[src/rtl/sram_arb_ctrl_pkg.sv]
// Shared types for the two-requester SRAM6116 access controller: FSM states and strobe levels.
package sram_arb_ctrl_pkg;

   localparam logic STB_ON  = 1'b0;
   localparam logic STB_OFF = 1'b1;

   typedef enum logic [2:0] {
      IDLE,
      W_SETUP,
      W_STROBE,
      W_RECOVER,
      R_ARM,
      R_ACCESS,
      R_DONE,
      CLEAR
   } state_e;

   typedef struct packed {
      logic cs_b;
      logic we_b;
      logic oe_b;
   } strobe_t;

   // Strobe levels the SRAM sees while the FSM sits in a given state
   function automatic strobe_t strobe_of(input state_e s);
      strobe_t st;
      st = '{cs_b: STB_OFF, we_b: STB_OFF, oe_b: STB_OFF};
      case (s)
         W_SETUP:  st = '{cs_b: STB_ON,  we_b: STB_OFF, oe_b: STB_OFF};
         W_STROBE: st = '{cs_b: STB_ON,  we_b: STB_ON,  oe_b: STB_OFF};
         R_ARM:    st = '{cs_b: STB_OFF, we_b: STB_ON,  oe_b: STB_OFF};
         R_ACCESS: st = '{cs_b: STB_ON,  we_b: STB_ON,  oe_b: STB_ON};
         R_DONE:   st = '{cs_b: STB_OFF, we_b: STB_ON,  oe_b: STB_OFF};
         default:  st = '{cs_b: STB_OFF, we_b: STB_OFF, oe_b: STB_OFF};
      endcase
      return st;
   endfunction

endpackage

[src/rtl/sram_arb_ctrl_rr_arb2.sv]
// Two-way round-robin arbiter; rr_last remembers the most recent winner (1 = B).
module rr_arb2 (
   input  logic       clk,
   input  logic       rst_b,
   input  logic [1:0] req,
   input  logic       advance,
   output logic [1:0] gnt_c
);

   logic rr_last;

   always_comb begin
      gnt_c = 2'b00;
      case (req)
         2'b01:   gnt_c = 2'b01;
         2'b10:   gnt_c = 2'b10;
         2'b11:   gnt_c = rr_last ? 2'b01 : 2'b10;
         default: gnt_c = 2'b00;
      endcase
   end

   // Reset to B so A wins the first tie
   always_ff @(posedge clk or negedge rst_b) begin
      if (!rst_b) begin
         rr_last <= 1'b1;
      end else if (advance && (gnt_c != 2'b00)) begin
         rr_last <= gnt_c[1];
      end
   end

endmodule

[src/rtl/sram_arb_ctrl.sv]
// Round-robin access controller for a 16x4 async SRAM with registered strobe sequencing.
// Optional SRAM_CLEAR_EN: zero the whole array after every reset before serving requests.
module sram_arb_ctrl
   import sram_arb_ctrl_pkg::*;
#(
   parameter int unsigned ADDR_W   = 4,
   parameter int unsigned DATA_W   = 4,
   parameter int unsigned WR_PULSE = 2,
   parameter int unsigned RD_WAIT  = 2
) (
   input  logic              clk,
   input  logic              rst_b,
   input  logic              a_req,
   input  logic              a_we,
   input  logic [ADDR_W-1:0] a_addr,
   input  logic [DATA_W-1:0] a_wdata,
   output logic              a_gnt,
   output logic              a_rvalid,
   input  logic              b_req,
   input  logic              b_we,
   input  logic [ADDR_W-1:0] b_addr,
   input  logic [DATA_W-1:0] b_wdata,
   output logic              b_gnt,
   output logic              b_rvalid,
   output logic [DATA_W-1:0] rdata,
   output logic              busy,
   output logic              sram_cs_b,
   output logic              sram_we_b,
   output logic              sram_oe_b,
   output logic [ADDR_W-1:0] sram_addr,
   output logic [DATA_W-1:0] sram_din,
   input  logic [DATA_W-1:0] sram_dout
);

   localparam int unsigned MAX_PH = (WR_PULSE > RD_WAIT) ? WR_PULSE : RD_WAIT;
   localparam int unsigned CNT_W  = (MAX_PH > 1) ? $clog2(MAX_PH) : 1;
   localparam logic [CNT_W-1:0] WR_LAST = CNT_W'(WR_PULSE - 1);
   localparam logic [CNT_W-1:0] RD_LAST = CNT_W'(RD_WAIT - 1);

`ifdef SRAM_CLEAR_EN
   localparam state_e RST_STATE = CLEAR;
`else
   localparam state_e RST_STATE = IDLE;
`endif

   state_e            state, state_nxt;
   logic [CNT_W-1:0]  ph_cnt, ph_cnt_nxt;
   logic              own_b, own_b_nxt;
   logic [ADDR_W-1:0] addr_nxt;
   logic [DATA_W-1:0] din_nxt;
   logic              a_gnt_nxt, b_gnt_nxt;
   logic              rd_capture;
   logic              sel_we;
   logic              arb_adv;
   logic [1:0]        arb_gnt;

`ifdef SRAM_CLEAR_EN
   logic              clr_active, clr_active_nxt;
   logic [ADDR_W-1:0] clr_addr, clr_addr_nxt;
`endif

   assign arb_adv = (state == IDLE);

   rr_arb2 u_arb (
      .clk     (clk),
      .rst_b   (rst_b),
      .req     ({b_req, a_req}),
      .advance (arb_adv),
      .gnt_c   (arb_gnt)
   );

   always_ff @(posedge clk or negedge rst_b) begin
      if (!rst_b) begin
         state  <= RST_STATE;
         ph_cnt <= '0;
         own_b  <= 1'b0;
      end else begin
         state  <= state_nxt;
         ph_cnt <= ph_cnt_nxt;
         own_b  <= own_b_nxt;
      end
   end

   // Next state, capture values and pulse requests
   always_comb begin
      state_nxt  = state;
      ph_cnt_nxt = ph_cnt;
      own_b_nxt  = own_b;
      addr_nxt   = sram_addr;
      din_nxt    = sram_din;
      a_gnt_nxt  = 1'b0;
      b_gnt_nxt  = 1'b0;
      rd_capture = 1'b0;
      sel_we     = 1'b0;
`ifdef SRAM_CLEAR_EN
      clr_active_nxt = clr_active;
      clr_addr_nxt   = clr_addr;
`endif
      case (state)
         IDLE: begin
            if (arb_gnt != 2'b00) begin
               own_b_nxt = arb_gnt[1];
               a_gnt_nxt = arb_gnt[0];
               b_gnt_nxt = arb_gnt[1];
               addr_nxt  = arb_gnt[1] ? b_addr : a_addr;
               sel_we    = arb_gnt[1] ? b_we : a_we;
               if (sel_we) begin
                  din_nxt   = arb_gnt[1] ? b_wdata : a_wdata;
                  state_nxt = W_SETUP;
               end else begin
                  state_nxt = R_ARM;
               end
            end
         end
         W_SETUP: begin
            ph_cnt_nxt = '0;
            state_nxt  = W_STROBE;
         end
         W_STROBE: begin
            if (ph_cnt == WR_LAST) state_nxt = W_RECOVER;
            else                   ph_cnt_nxt = ph_cnt + CNT_W'(1);
         end
         W_RECOVER: begin
            state_nxt = IDLE;
`ifdef SRAM_CLEAR_EN
            if (clr_active) begin
               state_nxt = CLEAR;
               if (clr_addr == '1) clr_active_nxt = 1'b0;
               else                clr_addr_nxt   = clr_addr + ADDR_W'(1);
            end
`endif
         end
         R_ARM: begin
            ph_cnt_nxt = '0;
            state_nxt  = R_ACCESS;
         end
         R_ACCESS: begin
            if (ph_cnt == RD_LAST) begin
               rd_capture = 1'b1;
               state_nxt  = R_DONE;
            end else begin
               ph_cnt_nxt = ph_cnt + CNT_W'(1);
            end
         end
         R_DONE: state_nxt = IDLE;
         CLEAR: begin
            state_nxt = IDLE;
`ifdef SRAM_CLEAR_EN
            if (clr_active) begin
               addr_nxt  = clr_addr;
               din_nxt   = '0;
               state_nxt = W_SETUP;
            end
`endif
         end
         default: state_nxt = IDLE;
      endcase
   end

   // SRAM-facing and requester-facing outputs, all straight from flops
   always_ff @(posedge clk or negedge rst_b) begin
      if (!rst_b) begin
         {sram_cs_b, sram_we_b, sram_oe_b} <= {STB_OFF, STB_OFF, STB_OFF};
         sram_addr <= '0;
         sram_din  <= '0;
         rdata     <= '0;
         a_gnt     <= 1'b0;
         b_gnt     <= 1'b0;
         a_rvalid  <= 1'b0;
         b_rvalid  <= 1'b0;
         busy      <= 1'b0;
      end else begin
         {sram_cs_b, sram_we_b, sram_oe_b} <= strobe_of(state_nxt);
         sram_addr <= addr_nxt;
         sram_din  <= din_nxt;
         if (rd_capture) rdata <= sram_dout;
         a_gnt     <= a_gnt_nxt;
         b_gnt     <= b_gnt_nxt;
         a_rvalid  <= rd_capture && !own_b;
         b_rvalid  <= rd_capture && own_b;
         busy      <= (state_nxt != IDLE);
      end
   end

`ifdef SRAM_CLEAR_EN
   // Clear sweep restarts from address 0 on every reset
   always_ff @(posedge clk or negedge rst_b) begin
      if (!rst_b) begin
         clr_active <= 1'b1;
         clr_addr   <= '0;
      end else begin
         clr_active <= clr_active_nxt;
         clr_addr   <= clr_addr_nxt;
      end
   end
`endif

endmodule

[config.mk]
export PLATFORM = asap7
export DESIGN_NAME = sram_arb_ctrl
export DESIGN_NICKNAME = d
export VERILOG_FILES = /design/src/rtl/sram_arb_ctrl_pkg.sv /design/src/rtl/sram_arb_ctrl_rr_arb2.sv /design/src/rtl/sram_arb_ctrl.sv
export SDC_FILE = /design/constraint.sdc
export NUM_CORES = 1
export LEC_CHECK = 0
export BUFFER_PORTS_ARGS = -buffer_cell BUFx2_ASAP7_75t_R
export CAP_MARGIN = 10
export CORE_MARGIN = 0.5
export CORE_UTILIZATION = 25
export CORNER = WC
export CTS_BUF_LIST = BUFx4_ASAP7_75t_R BUFx8_ASAP7_75t_R
export DETAILED_ROUTE_END_ITERATION = 12
export PLACE_DENSITY_LB_ADDON = 0.1
export RECOVER_POWER = 50
export SETUP_SLACK_MARGIN = 15.0
export SLEW_MARGIN = 0
export SYNTH_ARGS = -nofsm -noshare
export SYNTH_HDL_FRONTEND = slang
export SYNTH_SLANG_ARGS = --single-unit
[constraint.sdc]
# times in ps, capacitances in fF
create_clock -name clk -period 495 [get_ports clk]
set_input_delay 99 -clock clk [delete_from_list [all_inputs] [get_ports clk]]
set_output_delay 99 -clock clk [all_outputs]
set_load 1 [all_outputs]
* Yosys cells after proc, flatten, opt, wreduce, memory -nomap -nowiden *
Index checks and enable logic that the tools add are counted.

operators by class
  bitwise logic cells = 0
  divide/modulo/power cells = 0
  shifts and indexed selects = 0
  multiplexer cells = 19
  equal/unequal tests = 15
  reductions and logical operators = 14
  multipliers = 0
  magnitude comparators = 0
  $add $sub $neg = 1

operator list
  kind                                                 number
  equality test 3 bit, second input constant           7
  case mux 3 bit (6 select lines)                      1
  two-way mux 3 bit                                    4
  case mux 3 bit (4 select lines)                      1
  equality test 3 x 2 -> 1 bit, second input constant  3
  two-way mux 1 bit                                    8
  two-way mux 4 bit                                    2
  equality test 3 x 1 -> 1 bit, second input constant  2
  case mux 2 bit (3 select lines)                      1
  OR reduction 2 bit                                   3
  equality test 2 bit, second input constant           2
  nonzero test 2 bit                                   2
  logical AND 1 bit                                    3
  logical NOT 3 bit                                    1
  AND reduction 3 bit                                  1
  nonzero test 3 bit                                   1
  OR reduction 3 bit                                   1
  equality test 2 x 1 -> 1 bit, second input constant  1
  two-way mux 2 bit                                    1
  case mux 1 bit (2 select lines)                      1
  AND reduction 2 bit                                  1
  adder 1 bit, second input constant                   1
  logical NOT 1 bit                                    1

storage, ports and cells
  latch bits = 0
  memories = 0
  input bits = 26
  output and inout bits = 20
  RAM bits = 0
  logic and storage cells = 64
  memory bits (read-only) = 0
  register bits = 26

* Depth between registers and ports, before layout *
Gate-level depths: netlist of the first run.

  depth in word-level cells = 9
  depth in mapped cells = 7
  gate-level depth less buffers = 5

* Modules after synthesis *
Synthesis of the first run repeated with hierarchy kept, for this count alone.

unflattened totals
  cell total of the unflattened synthesis = 154
  area, all modules = 21.724 µm²

by module, submodules not included
  module         seq. area each (µm²)  area each (µm²)  cells each  instances
  sram_arb_ctrl  9.477                 20.747           146         1
  rr_arb2        0.379                 0.977            8           1

* Worst setup path before layout of the first run *
No wires, ideal clock.

  path kind = register -> register
  start = reg state[1]
  end = reg sram_we_b
  stages on the path, launching flop included = 8
  buffers on the path = 2
  clock period less this slack = 375.3 ps
  required time = 462.5 ps
  setup time = 32.5 ps
  setup slack = 119.7 ps
  arrival time = 342.8 ps
  cells stage by stage = DFFASRHQNx1 INVx1 NOR3x1 AO21x1 BUFx3 OAI21x1 OA211x2 BUFx6f

between the ends
  longest elaborated chain between the ends = 6
  elaborated cells on any way between the ends = 20
  classes of those cells = eq/ne (12); mux (5); reduce/logical (3)

ends and longest elaborated chain
  item                                                                 RTL line                 source
  from (decl)                                                          sram_arb_ctrl.sv:46      state_e state, state_nxt;
  from (signal assigned)                                               sram_arb_ctrl.sv:78      state <= state_nxt;
  equality test 3 bit or equality test 3 x 2 -> 1 bit (tied branches)  sram_arb_ctrl.sv:99      case (state)
  OR reduction 3 bit (no line)                                         --
  case mux 3 bit (6 select lines) *                                    sram_arb_ctrl.sv:99
  named net state_nxt[1]                                               sram_arb_ctrl.sv:46
  equality test 3 bit                                                  sram_arb_ctrl_pkg.sv:28  case (s)
  OR reduction 2 bit (no line)                                         --
  case mux 3 bit (4 select lines) *                                    sram_arb_ctrl_pkg.sv:28
  to (signal assigned)                                                 sram_arb_ctrl.sv:163     {sram_cs_b, sram_we_b, sram_oe_b} <= {STB_OFF, STB_OFF, STB_OFF};
  to (signal assigned)                                                 sram_arb_ctrl.sv:173     {sram_cs_b, sram_we_b, sram_oe_b} <= strobe_of(state_nxt);
  to (decl)                                                            sram_arb_ctrl.sv:28      output logic sram_we_b,

The timed path passes the listed nets; every way through them passes the cells marked *.
A chain may end at the register's enable or synchronous reset.

* Worst setup path after layout of the first run *
  start = reg u_arb.rr_last
  end = reg state[0]

between the ends
  longest elaborated chain between the ends = 6
  elaborated cells on any way between the ends = 7
  classes of those cells = mux (6); reduce/logical (1)

ends and longest elaborated chain
  item                               RTL line                     source
  from (decl)                        sram_arb_ctrl_rr_arb2.sv:10  logic rr_last;
  from (signal assigned)             sram_arb_ctrl_rr_arb2.sv:27  rr_last <= gnt_c[1];
  two-way mux 2 bit *                sram_arb_ctrl_rr_arb2.sv:17  2'b11: gnt_c = rr_last ? 2'b01 : 2'b10;
  case mux 2 bit (3 select lines) *  sram_arb_ctrl_rr_arb2.sv:14  case (req)
  two-way mux 1 bit                  sram_arb_ctrl.sv:106         sel_we = arb_gnt[1] ? b_we : a_we;
  two-way mux 3 bit                  sram_arb_ctrl.sv:107         if (sel_we) begin
  two-way mux 3 bit *                sram_arb_ctrl.sv:101         if (arb_gnt != 2'b00) begin
  case mux 3 bit (6 select lines) *  sram_arb_ctrl.sv:99
  named net state_nxt[0]             sram_arb_ctrl.sv:46

Marked as above.

==> reports/metrics.yaml, run 1 <==
area_delta_synth_final_pct: 30.43
port_buffers: 45
synth-seq-cells: 26
finalCriticalPeriod_ps: 392.4
reg2reg_to: "state[0]"
mostFrequentLayoutCells: "BUFx2, INVx1, DFFASRHQNx1, TIEHIx1, AND2x2"
diodes: 0
crit_path_start_kind: "flip-flop"
io_pins: 46
power_frac_seq: 0.414
cts_buffers: 3
rr_worst_depth: 5
dieArea_um2: 95.39
cts_setup_buffers: 0
vias: 1305
grt_max_degree: 27
die_w_um: 9.767
drt_wl_total_um: 352
hold_viol_final: 0
grt_overflow: 0
place_hpwl_um: 277.4
finalClockSkew_ps: 5.867
cts_buffer_depth: 2
root_buffer: "BUFx4"
place_congestion: 0.5180
ir_drop_mv: 1.460
m3_length_um: 156
p_switching_uw: 79.39
drt_iter0_markers: 31
initial_utilization: 0.2558
clkTransAtPathRegs_ps: 44
critPathArrivalTime_ps: 441
yosysSeqAreaShare: 0.5129
leakagePower_nw: 214.1
pwr-share-clk: 0.106
synthDistinctLibCells: 24
rsz0062_at_grt: "no"
final_common_cell: "BUFx2"
h-tree-depth: 1
cts_tree: "built"
n_fill_cell: 396
grt_pass1_wl_um: 576
min_period_over_period: 0.7926
combPwrFrac: 0.480
end_kind: "flip-flop"
drc: 0
cts_resized: 0
cts_hold_buffers: 0
wire_per_inst_um: 1.309
hp-class: "primary input to async pin"
fin_nets: 232
rows: 32
layout-drive-gt1-share: 0.4000
r2r-start: "u_arb.rr_last"
syn-cell-area_um2: 19.22
maxCapViolCount: 0
setup_viol: 0
insertion_delay_ps: 79
finalPower_uw: 228.6
dr.pass1.iters: 2
powerDensity_nw_per_um2: 9120
final_cell_area_um2: 25.06
wirelength_m2_um: 158
yosysWarningCount: 1
worstMarginPinSlew_ps: 185.5
setup.worst_path.class: "flip-flop to flip-flop"
worst_slack_ps: 102.6
synthCells: 139
cp_max_fo: 9
avgViaCountPerCell: 4.851
cp_data_required_time_ps: 544
slew_viol_final: 0
p_sw_frac: 0.3473
syn_area_per_cell_um2: 0.1382
dp_slack_ps: 96.06
grt_pass1_vias: 1295
ant_nets: 0
grt.total_usage: 0.04718
m4_wirelength_um: 27
p_int_uw: 149.0
postPlaceCellArea_um2: 24.68
cts_sinks: 26
dp_cells: 265
fin_cells: 269
status: "finished, final reports clean"
core-area_um2: 75.12
r2r_slack_ps: 103
finalSetupTns_ps: 0
timing.fmax_ghz: 2.549
slew_headroom: 0.4204
die_h_um: 9.767
cells in the mapped netlist:
cell type    count  area [um^2]
AND2x2          15        1.312
AND3x1           3       0.2624
AND4x1           2       0.2041
AND4x2           2       0.2333
AO21x1           9       0.7873
AO21x2           1       0.1021
AO221x1          1       0.1458
AOI21x1          4       0.4666
BUFx2            3       0.2187
BUFx3            3       0.2624
BUFx6f           2       0.2916
DFFASRHQNx1     26        9.856
INVx1           28        1.225
INVx2            1      0.05832
NAND2x1         12        1.050
NOR2x1           2       0.1750
NOR3x1           1       0.1604
OA211x2          4       0.4666
OA21x2           7       0.7144
OAI21x1          2       0.2333
OR2x2            2       0.1750
OR3x1            7       0.6124
TIEHIx1          1      0.04374
XOR2x2           1       0.1604
how the worst max path moves through the flow:
| stage | depth (start not counted) | slack (ps) | start | endpoint |
|---|---|---|---|---|
| after global routing | 5 | 84 | u_arb.rr_last | state[0] |
| after global placement | 6 | 103 | b_req | state[0] |
| after floorplan | 7 | 120 | state[1] | sram_we_b |
| final | 5 | 103 | u_arb.rr_last | state[0] |
| after detailed placement | 6 | 96 | b_req | state[0] |
| after CTS | 5 | 102 | u_arb.rr_last | state[0] |
area by class of cell:
type,instances,area [um^2],area share
clock buffer,3,0.3062,0.01222
multi-input combinational,75,7.261,0.2897
sequential,26,9.856,0.3933
inverter,29,1.283,0.05119
tie,26,1.137,0.04538
timing repair buffer,45,3.281,0.1309
tap,64,1.866,0.07446
clock inverter,1,0.07290,0.002909
kinds of logic after synthesis:
logic type / Yosys count / synth area share
flip-flops: 26 / 0.5129
AND/OR/NAND/NOR: 46 / 0.2178
AO/OA/AOI/OAI: 28 / 0.1517
XOR/XNOR: 1 / 0.008346
buffers and inverters: 37 / 0.1070
other: 1 / 0.002276
stage by stage:
stage	utilization	hold WS, ps
2_1_floorplan	-	56.16
3_3_place_gp	0.3286	85.13
3_5_place_dp	0.3286	84.42
4_1_cts	0.3337	41.96
5_1_grt	0.3337	39.46
6_report	0.3337	42.66
critical path, stage by stage (launching register included):
cell	delay [ps]
DFFASRHQNx1	110
INVx1	32
AO21x1	74
AO21x2	71
NAND2x1	44
NAND2x1	30
state kept, by name, summed over array words and instances, names as in the netlist, 3 cells and up:
signal	count
rdata	4
state	3
sram_addr	4
sram_din	4
layer usage:
layer  up-vias  share of wire  GRT usage
M4          16          0.077    0.02281
M7           -              0          0
M5           0          0.026    0.01670
M1         537              -          -
M2         693           0.45     0.1095
M3          59           0.44    0.08379
M6           0              0          0
power by group through the flow:
stage / Sequential [mW] / Combinational (mW) / Clock [mW]
detailed placement: 0.0964 / 0.111 / 0
global placement: 0.0968 / 0.111 / 0
global route: 0.0962 / 0.117 / 0.0267
CTS: 0.0950 / 0.111 / 0.0254
finish: 0.0946 / 0.110 / 0.0243
floorplan: 0.0926 / 0.0965 / 0
No activity file was read; power rests on OpenSTA's default activity.
==> run 2: changes to the inputs <==
==> constraint.sdc (replaced) <==
# times in ps, capacitances in fF
create_clock -name clk -period 320 [get_ports clk]
set_input_delay 64 -clock clk [delete_from_list [all_inputs] [get_ports clk]]
set_output_delay 64 -clock clk [all_outputs]
set_load 1 [all_outputs]
==> run 2 against run 1 <==
  * The flow now finishes with violations (setup timing)
  * Non-clock buffer count is 18 higher
  * Largest cell class unchanged
  * Hold slack worse by 34 ps
  * Via count is 9.0% higher
  * Highest routed layer unchanged
  * Total power is 72% higher
  * Global-route usage is 0.31 points higher
  * Largest power group unchanged
  * Setup slack worse by 110 ps
  * Clock power is 56% higher
  * Core utilization is 2.6 points higher
==> reports/metrics.yaml, run 2 (same netlist as run 1, synthesis figures left out) <==
status: "finished, violations left"
violations: "setup timing"
wire_per_inst_um: 1.303  # -0.41%
insertion_delay_ps: 78  # about the same
worst_slack_ps: -9.739  # -112.4 ps
slew_headroom: 0.4113  # -0.009007
fin_nets: 250  # +7.8%
drt_iter0_markers: 11  # -65%
grt_pass1_wl_um: 632  # +9.7%
reg_top3: "rdata x4, sram_addr x4, sram_din x4"
clkTransAtPathRegs_ps: 44  # about the same
avgViaCountPerCell: 4.958  # +2.2%
diodes: 0  # unchanged
finalCriticalPeriod_ps: 329.7  # -62.61 ps
h-tree-depth: 1  # unchanged
dp_cells: 279  # +5.3%
grt_max_degree: 27  # unchanged
drc: 0  # unchanged
r2r_slack_ps: -10  # -112 ps
min-delay-start: "sram_dout[0]"
maxCapViolCount: 0  # unchanged
place_congestion: 0.5542  # +7.0%
vias: 1423  # +9.0%
rsz0062_at_grt: "yes"
final_common_cell: "BUFx2"
drt_wl_total_um: 374  # +6.3%
worstHoldEndpoint: "rdata[0]"
end_kind: "flip-flop"
layout-drive-gt1-share: 0.4843  # +0.08430
area_delta_synth_final_pct: 40.52
critPathArrivalTime_ps: 382  # -60 ps
cts_sinks: 26  # unchanged
slew_viol_final: 0  # unchanged
cts_buffers: 3  # unchanged
ir_drop_mv: 2.887  # +98%
setup.worst_path.class: "flip-flop to flip-flop"
initial_utilization: 0.2558  # unchanged
io_pins: 46  # unchanged
rr_worst_depth: 5  # unchanged
min_path_cells: 2
setup_viol: 2  # +2
leakagePower_nw: 246.4  # +15%
dr.pass1.iters: 2  # unchanged
hp-class: "primary input to flip-flop"
cts_hold_buffers: 0  # unchanged
mostFrequentLayoutCells: "BUFx2, DFFASRHQNx1, TIEHIx1, INVx1, AND2x2"
ant_nets: 0  # unchanged
place_hpwl_um: 300.8  # +8.4%
grt.total_usage: 0.05030  # +0.003119
die_h_um: 9.767  # unchanged
dieArea_um2: 95.39  # unchanged
core-area_um2: 75.12  # unchanged
grt_overflow: 0  # unchanged
powerDensity_nw_per_um2: 14530  # +59%
cp_max_fo: 7  # -2
root_buffer: "BUFx4"
fin_hold_ws_ps: 8.394  # -34.27 ps
hold_viol_final: 0  # unchanged
cts_tree: "built"
final_cell_area_um2: 27.00  # +7.7%
cp_data_required_time_ps: 372  # -172 ps
reg2reg_to: "sram_we_b"
worstMarginPinSlew_ps: 188.4  # +2.882 ps
r2r-start: "u_arb.rr_last"
crit_path_start_kind: "flip-flop"
timing.fmax_ghz: 3.033  # +19%
finalClockSkew_ps: 5.026  # -0.8409 ps
fin_cells: 287  # +6.7%
die_w_um: 9.767  # unchanged
postPlaceCellArea_um2: 25.95  # +5.1%
rows: 32  # unchanged
port_buffers: 45  # unchanged
cts_buffer_depth: 2  # unchanged
grt_pass1_vias: 1486  # +15%
min_period_over_period: 1.030  # +0.2378
## run 2: critical path: stages (launching register included)
cell and delay [ps]:
DFFASRHQNx1 106, INVx1 26, AO21x1 39, AO21x2 55
OR2x2 39, OA211x2 38
## run 2: layout make-up
| cell class | instances | area, um^2 |
|---|---|---|
| Tap cell | 64 | 1.866 |
| Multi-Input combinational cell | 75 | 7.640 |
| Inverter | 29 | 1.327 |
| Fill cell | 403 | 48.11 |
| Clock inverter | 1 | 0.07290 |
| Timing Repair Buffer | 63 | 4.797 |
| Sequential cell | 26 | 9.856 |
| Tie cell | 26 | 1.137 |
| Clock buffer | 3 | 0.3062 |
## run 2: worst max path at each step
stage / from / to / cells after the start
finish: u_arb.rr_last / sram_we_b / 5
global route: u_arb.rr_last / sram_we_b / 5
CTS: u_arb.rr_last / sram_we_b / 5
detailed placement: state[1] / sram_we_b / 5
global placement: u_arb.rr_last / sram_addr[1] / 6
floorplan: state[1] / sram_we_b / 7
## run 2: power breakdown
| group | internal [mW] | switching [mW] |
|---|---|---|
| Clock | 0.0144 | 0.0235 |
| Sequential | 0.124 | 0.0161 |
| Combinational | 0.117 | 0.0967 |
| Total | 0.256 | 0.136 |
## run 2: metrics by stage
step,TNS (ps),total power [mW],utilization,setup WS (ps)
after floorplan,-153.9,0.2955,-,-39.99
after global placement,0,0.3427,0.3455,1.947
after detailed placement,-8.211,0.3447,0.3455,-4.530
after CTS,-8.737,0.3877,0.3538,-8.737
after global routing,-34.54,0.4104,0.3595,-17.99
final,-11.38,0.3923,0.3595,-9.739
## run 2: repair_timing
action                     4_1_cts  5_1_grt
setup buffers                    1        3
resized for setup                6        5
pin swaps                        8        9
setup endpoints to repair       16       20
## run 2: per-layer routing
| layer | part of all wire | wire length [um] | up-vias | global-route usage |
|---|---|---|---|---|
| M3 | 0.48 | 180 | 76 | 0.09900 |
| M5 | 0.019 | 7 | 0 | 0.01363 |
| M4 | 0.091 | 34 | 17 | 0.02366 |
| M7 | 0 | 0 | - | 0 |
| M1 | - | - | 572 | - |
| M2 | 0.40 | 151 | 758 | 0.1092 |
| M6 | 0 | 0 | 0 | 0 |
==> run 3: changes to the inputs <==
--- a/config.mk
+++ b/config.mk
@@ -8,7 +8,7 @@
 export BUFFER_PORTS_ARGS = -buffer_cell BUFx2_ASAP7_75t_R
 export CAP_MARGIN = 10
 export CORE_MARGIN = 0.5
-export CORE_UTILIZATION = 25
+export CORE_UTILIZATION = 48
 export CORNER = WC
 export CTS_BUF_LIST = BUFx4_ASAP7_75t_R BUFx8_ASAP7_75t_R
 export DETAILED_ROUTE_END_ITERATION = 12
==> run 3 against run 2 <==
  * The flow still finishes with violations (setup timing)
  * Global-route usage rose by 3.5 points
  * Clock skew fell by 0.29 ps
  * Count of clock-buffer cells in the layout rose by 1
  * Setup slack improved by 0.61 ps
  * Die area fell by 44%
  * Largest cell class unchanged
  * Highest routed layer unchanged
==> reports/metrics.yaml, run 3 (same netlist as run 1, synthesis figures left out) <==
dp_slack_ps: -3.291  # +1.239 ps
cts_buffer_depth: 2  # unchanged
critical_path.startpoint: "u_arb.rr_last"
core-area_um2: 38.90  # -48%
grt_overflow: 0  # unchanged
cp_max_fo: 8  # +1
dieArea_um2: 53.68  # -44%
cts_sinks: 26  # unchanged
fin_cells: 269  # -6.3%
hold_viol_final: 0  # unchanged
status: "finished, violations left"
clkTransAtPathRegs_ps: 40  # -4 ps
fin_hold_ws_ps: 10.48  # +2.087 ps
die_h_um: 7.327  # -25%
drt_wl_total_um: 341  # -8.8%
drt_iter0_markers: 15  # +4
grt.total_usage: 0.08541  # +0.03510
violations: "setup timing"
cts_tree: "built"
final_cell_area_um2: 26.46  # -2.0%
max_stage_delay_ps: 108  # about the same
dr.pass1.iters: 2  # unchanged
rows: 23  # -28%
h-tree-depth: 1  # unchanged
critPathArrivalTime_ps: 379  # -2 ps
end_kind: "flip-flop"
dp_cells: 261  # -6.5%
finalClockSkew_ps: 4.740  # -0.2867 ps
place_hpwl_um: 278.8  # -7.3%
place_congestion: 0.4948  # -11%
die_w_um: 7.327  # -25%
root_buffer: "BUFx4"
io_pins: 46  # unchanged
hp-class: "primary input to flip-flop"
wire_per_inst_um: 1.268  # -2.7%
rsz0062_at_grt: "yes"
port_buffers: 45  # unchanged
finalCriticalPeriod_ps: 329.1  # -0.6123 ps
setup_viol: 5  # +3
finalSetupTns_ps: -30.74  # -19.35 ps
slew_headroom: 0.5846  # +0.1733
cp_cell_sequence: "INVx1, AO21x1, BUFx3, AND2x2, OR3x1, OA21x2"
ir_drop_mv: 5.715  # +98%
worstMarginPinSlew_ps: 132.9  # -55.45 ps
initial_utilization: 0.4940  # +0.2382
final_common_cell: "BUFx2"
avgViaCountPerCell: 5.323  # +7.4%
leakagePower_nw: 245.0  # -0.55%
mostFrequentLayoutCells: "BUFx2, DFFASRHQNx1, TIEHIx1, INVx1, AND2x2"
setup.worst_path.class: "flip-flop to flip-flop"
slew_viol_final: 0  # unchanged
crit_buf_inv: 2  # +1
crit_path_start_kind: "flip-flop"
area_delta_synth_final_pct: 37.71
min-delay-start: "sram_dout[0]"
grt_pass1_vias: 1387  # -6.7%
cts_buffers: 3  # unchanged
timing.fmax_ghz: 3.038  # +0.19%
worst_slack_ps: -9.127  # +0.6123 ps
insertion_delay_ps: 77  # about the same
ant_nets: 0  # unchanged
reg_top3: "rdata x4, sram_addr x4, sram_din x4"
powerDensity_nw_per_um2: 14890  # +2.5%
layout-drive-gt1-share: 0.4798  # -0.004484
diodes: 0  # unchanged
r2r-start: "u_arb.rr_last"
postPlaceCellArea_um2: 25.35  # -2.3%
path_delay_family: "flip-flops"
final_util: 0.6803  # +0.3208
maxCapViolCount: 0  # unchanged
finalPower_uw: 393.9  # +0.42%
cpMaxStageDelayCell: "DFFASRHQNx1"
grt_pass1_wl_um: 562  # -11%
drc: 0  # unchanged
grt_max_degree: 19  # -30%
cp_data_required_time_ps: 370  # -2 ps
fin_nets: 250  # unchanged
vias: 1432  # +0.63%
min_period_over_period: 1.029  # -0.001914
==> run 3: path summary, 6_finish.rpt <==
check | end | slack [ps] | depth (start not counted)
min in group asynchronous | rdata[2] | 19 | 2
max in group asynchronous | sram_addr[0] | 186 | 3
hold reg to reg | sram_din[3] | 84 | 1
hold / removal | rdata[0] | 10 | 2
setup reg to reg | sram_addr[0] | -9 | 6
setup / recovery | sram_addr[0] | -9 | 6
==> run 3: cell type report <==
type	count	area, um^2
clock buffer	4	0.4811
fill	221	12.44
inverter	29	1.327
multi-input combinational	75	7.625
sequential	26	9.856
tap	46	1.341
tie	26	1.137
timing repair buffer	63	4.695
==> run 3: power breakdown <==
part,internal [mW],total [mW],switching (mW)
Combinational,0.115,0.210,0.0946
Clock,0.0215,0.0428,0.0213
Sequential,0.124,0.142,0.0176
Total,0.260,0.394,0.133
==> run 3: routing by layer <==
layer / up-vias / wire length [um] / GRT usage
M2: 739 / 122 / 0.1888
M1: 572 / - / -
M7: - / 0 / 0
M3: 101 / 171 / 0.1778
M5: 0 / 14 / 0.03109
M4: 20 / 32 / 0.02117
M6: 0 / 0 / 0
==> run 3: worst reg2reg max path: cells and delay by family (launching register included) <==
family	cells	stage delay (ps)
and+or+nand+nor	2	58
AOI/OAI and AO/OA	2	67
DFF	1	108
buffers and inverters	2	69
==> run 3: what timing repair did <==
| item | in CTS | in global routing |
|---|---|---|
| setup endpoints to repair | 16 | 18 |
| hold endpoints to repair | 9 | 0 |
| hold buffers | 1 | 0 |
| pin swaps | 4 | 9 |
| setup buffers | 0 | 3 |
| resized for setup | 8 | 4 |
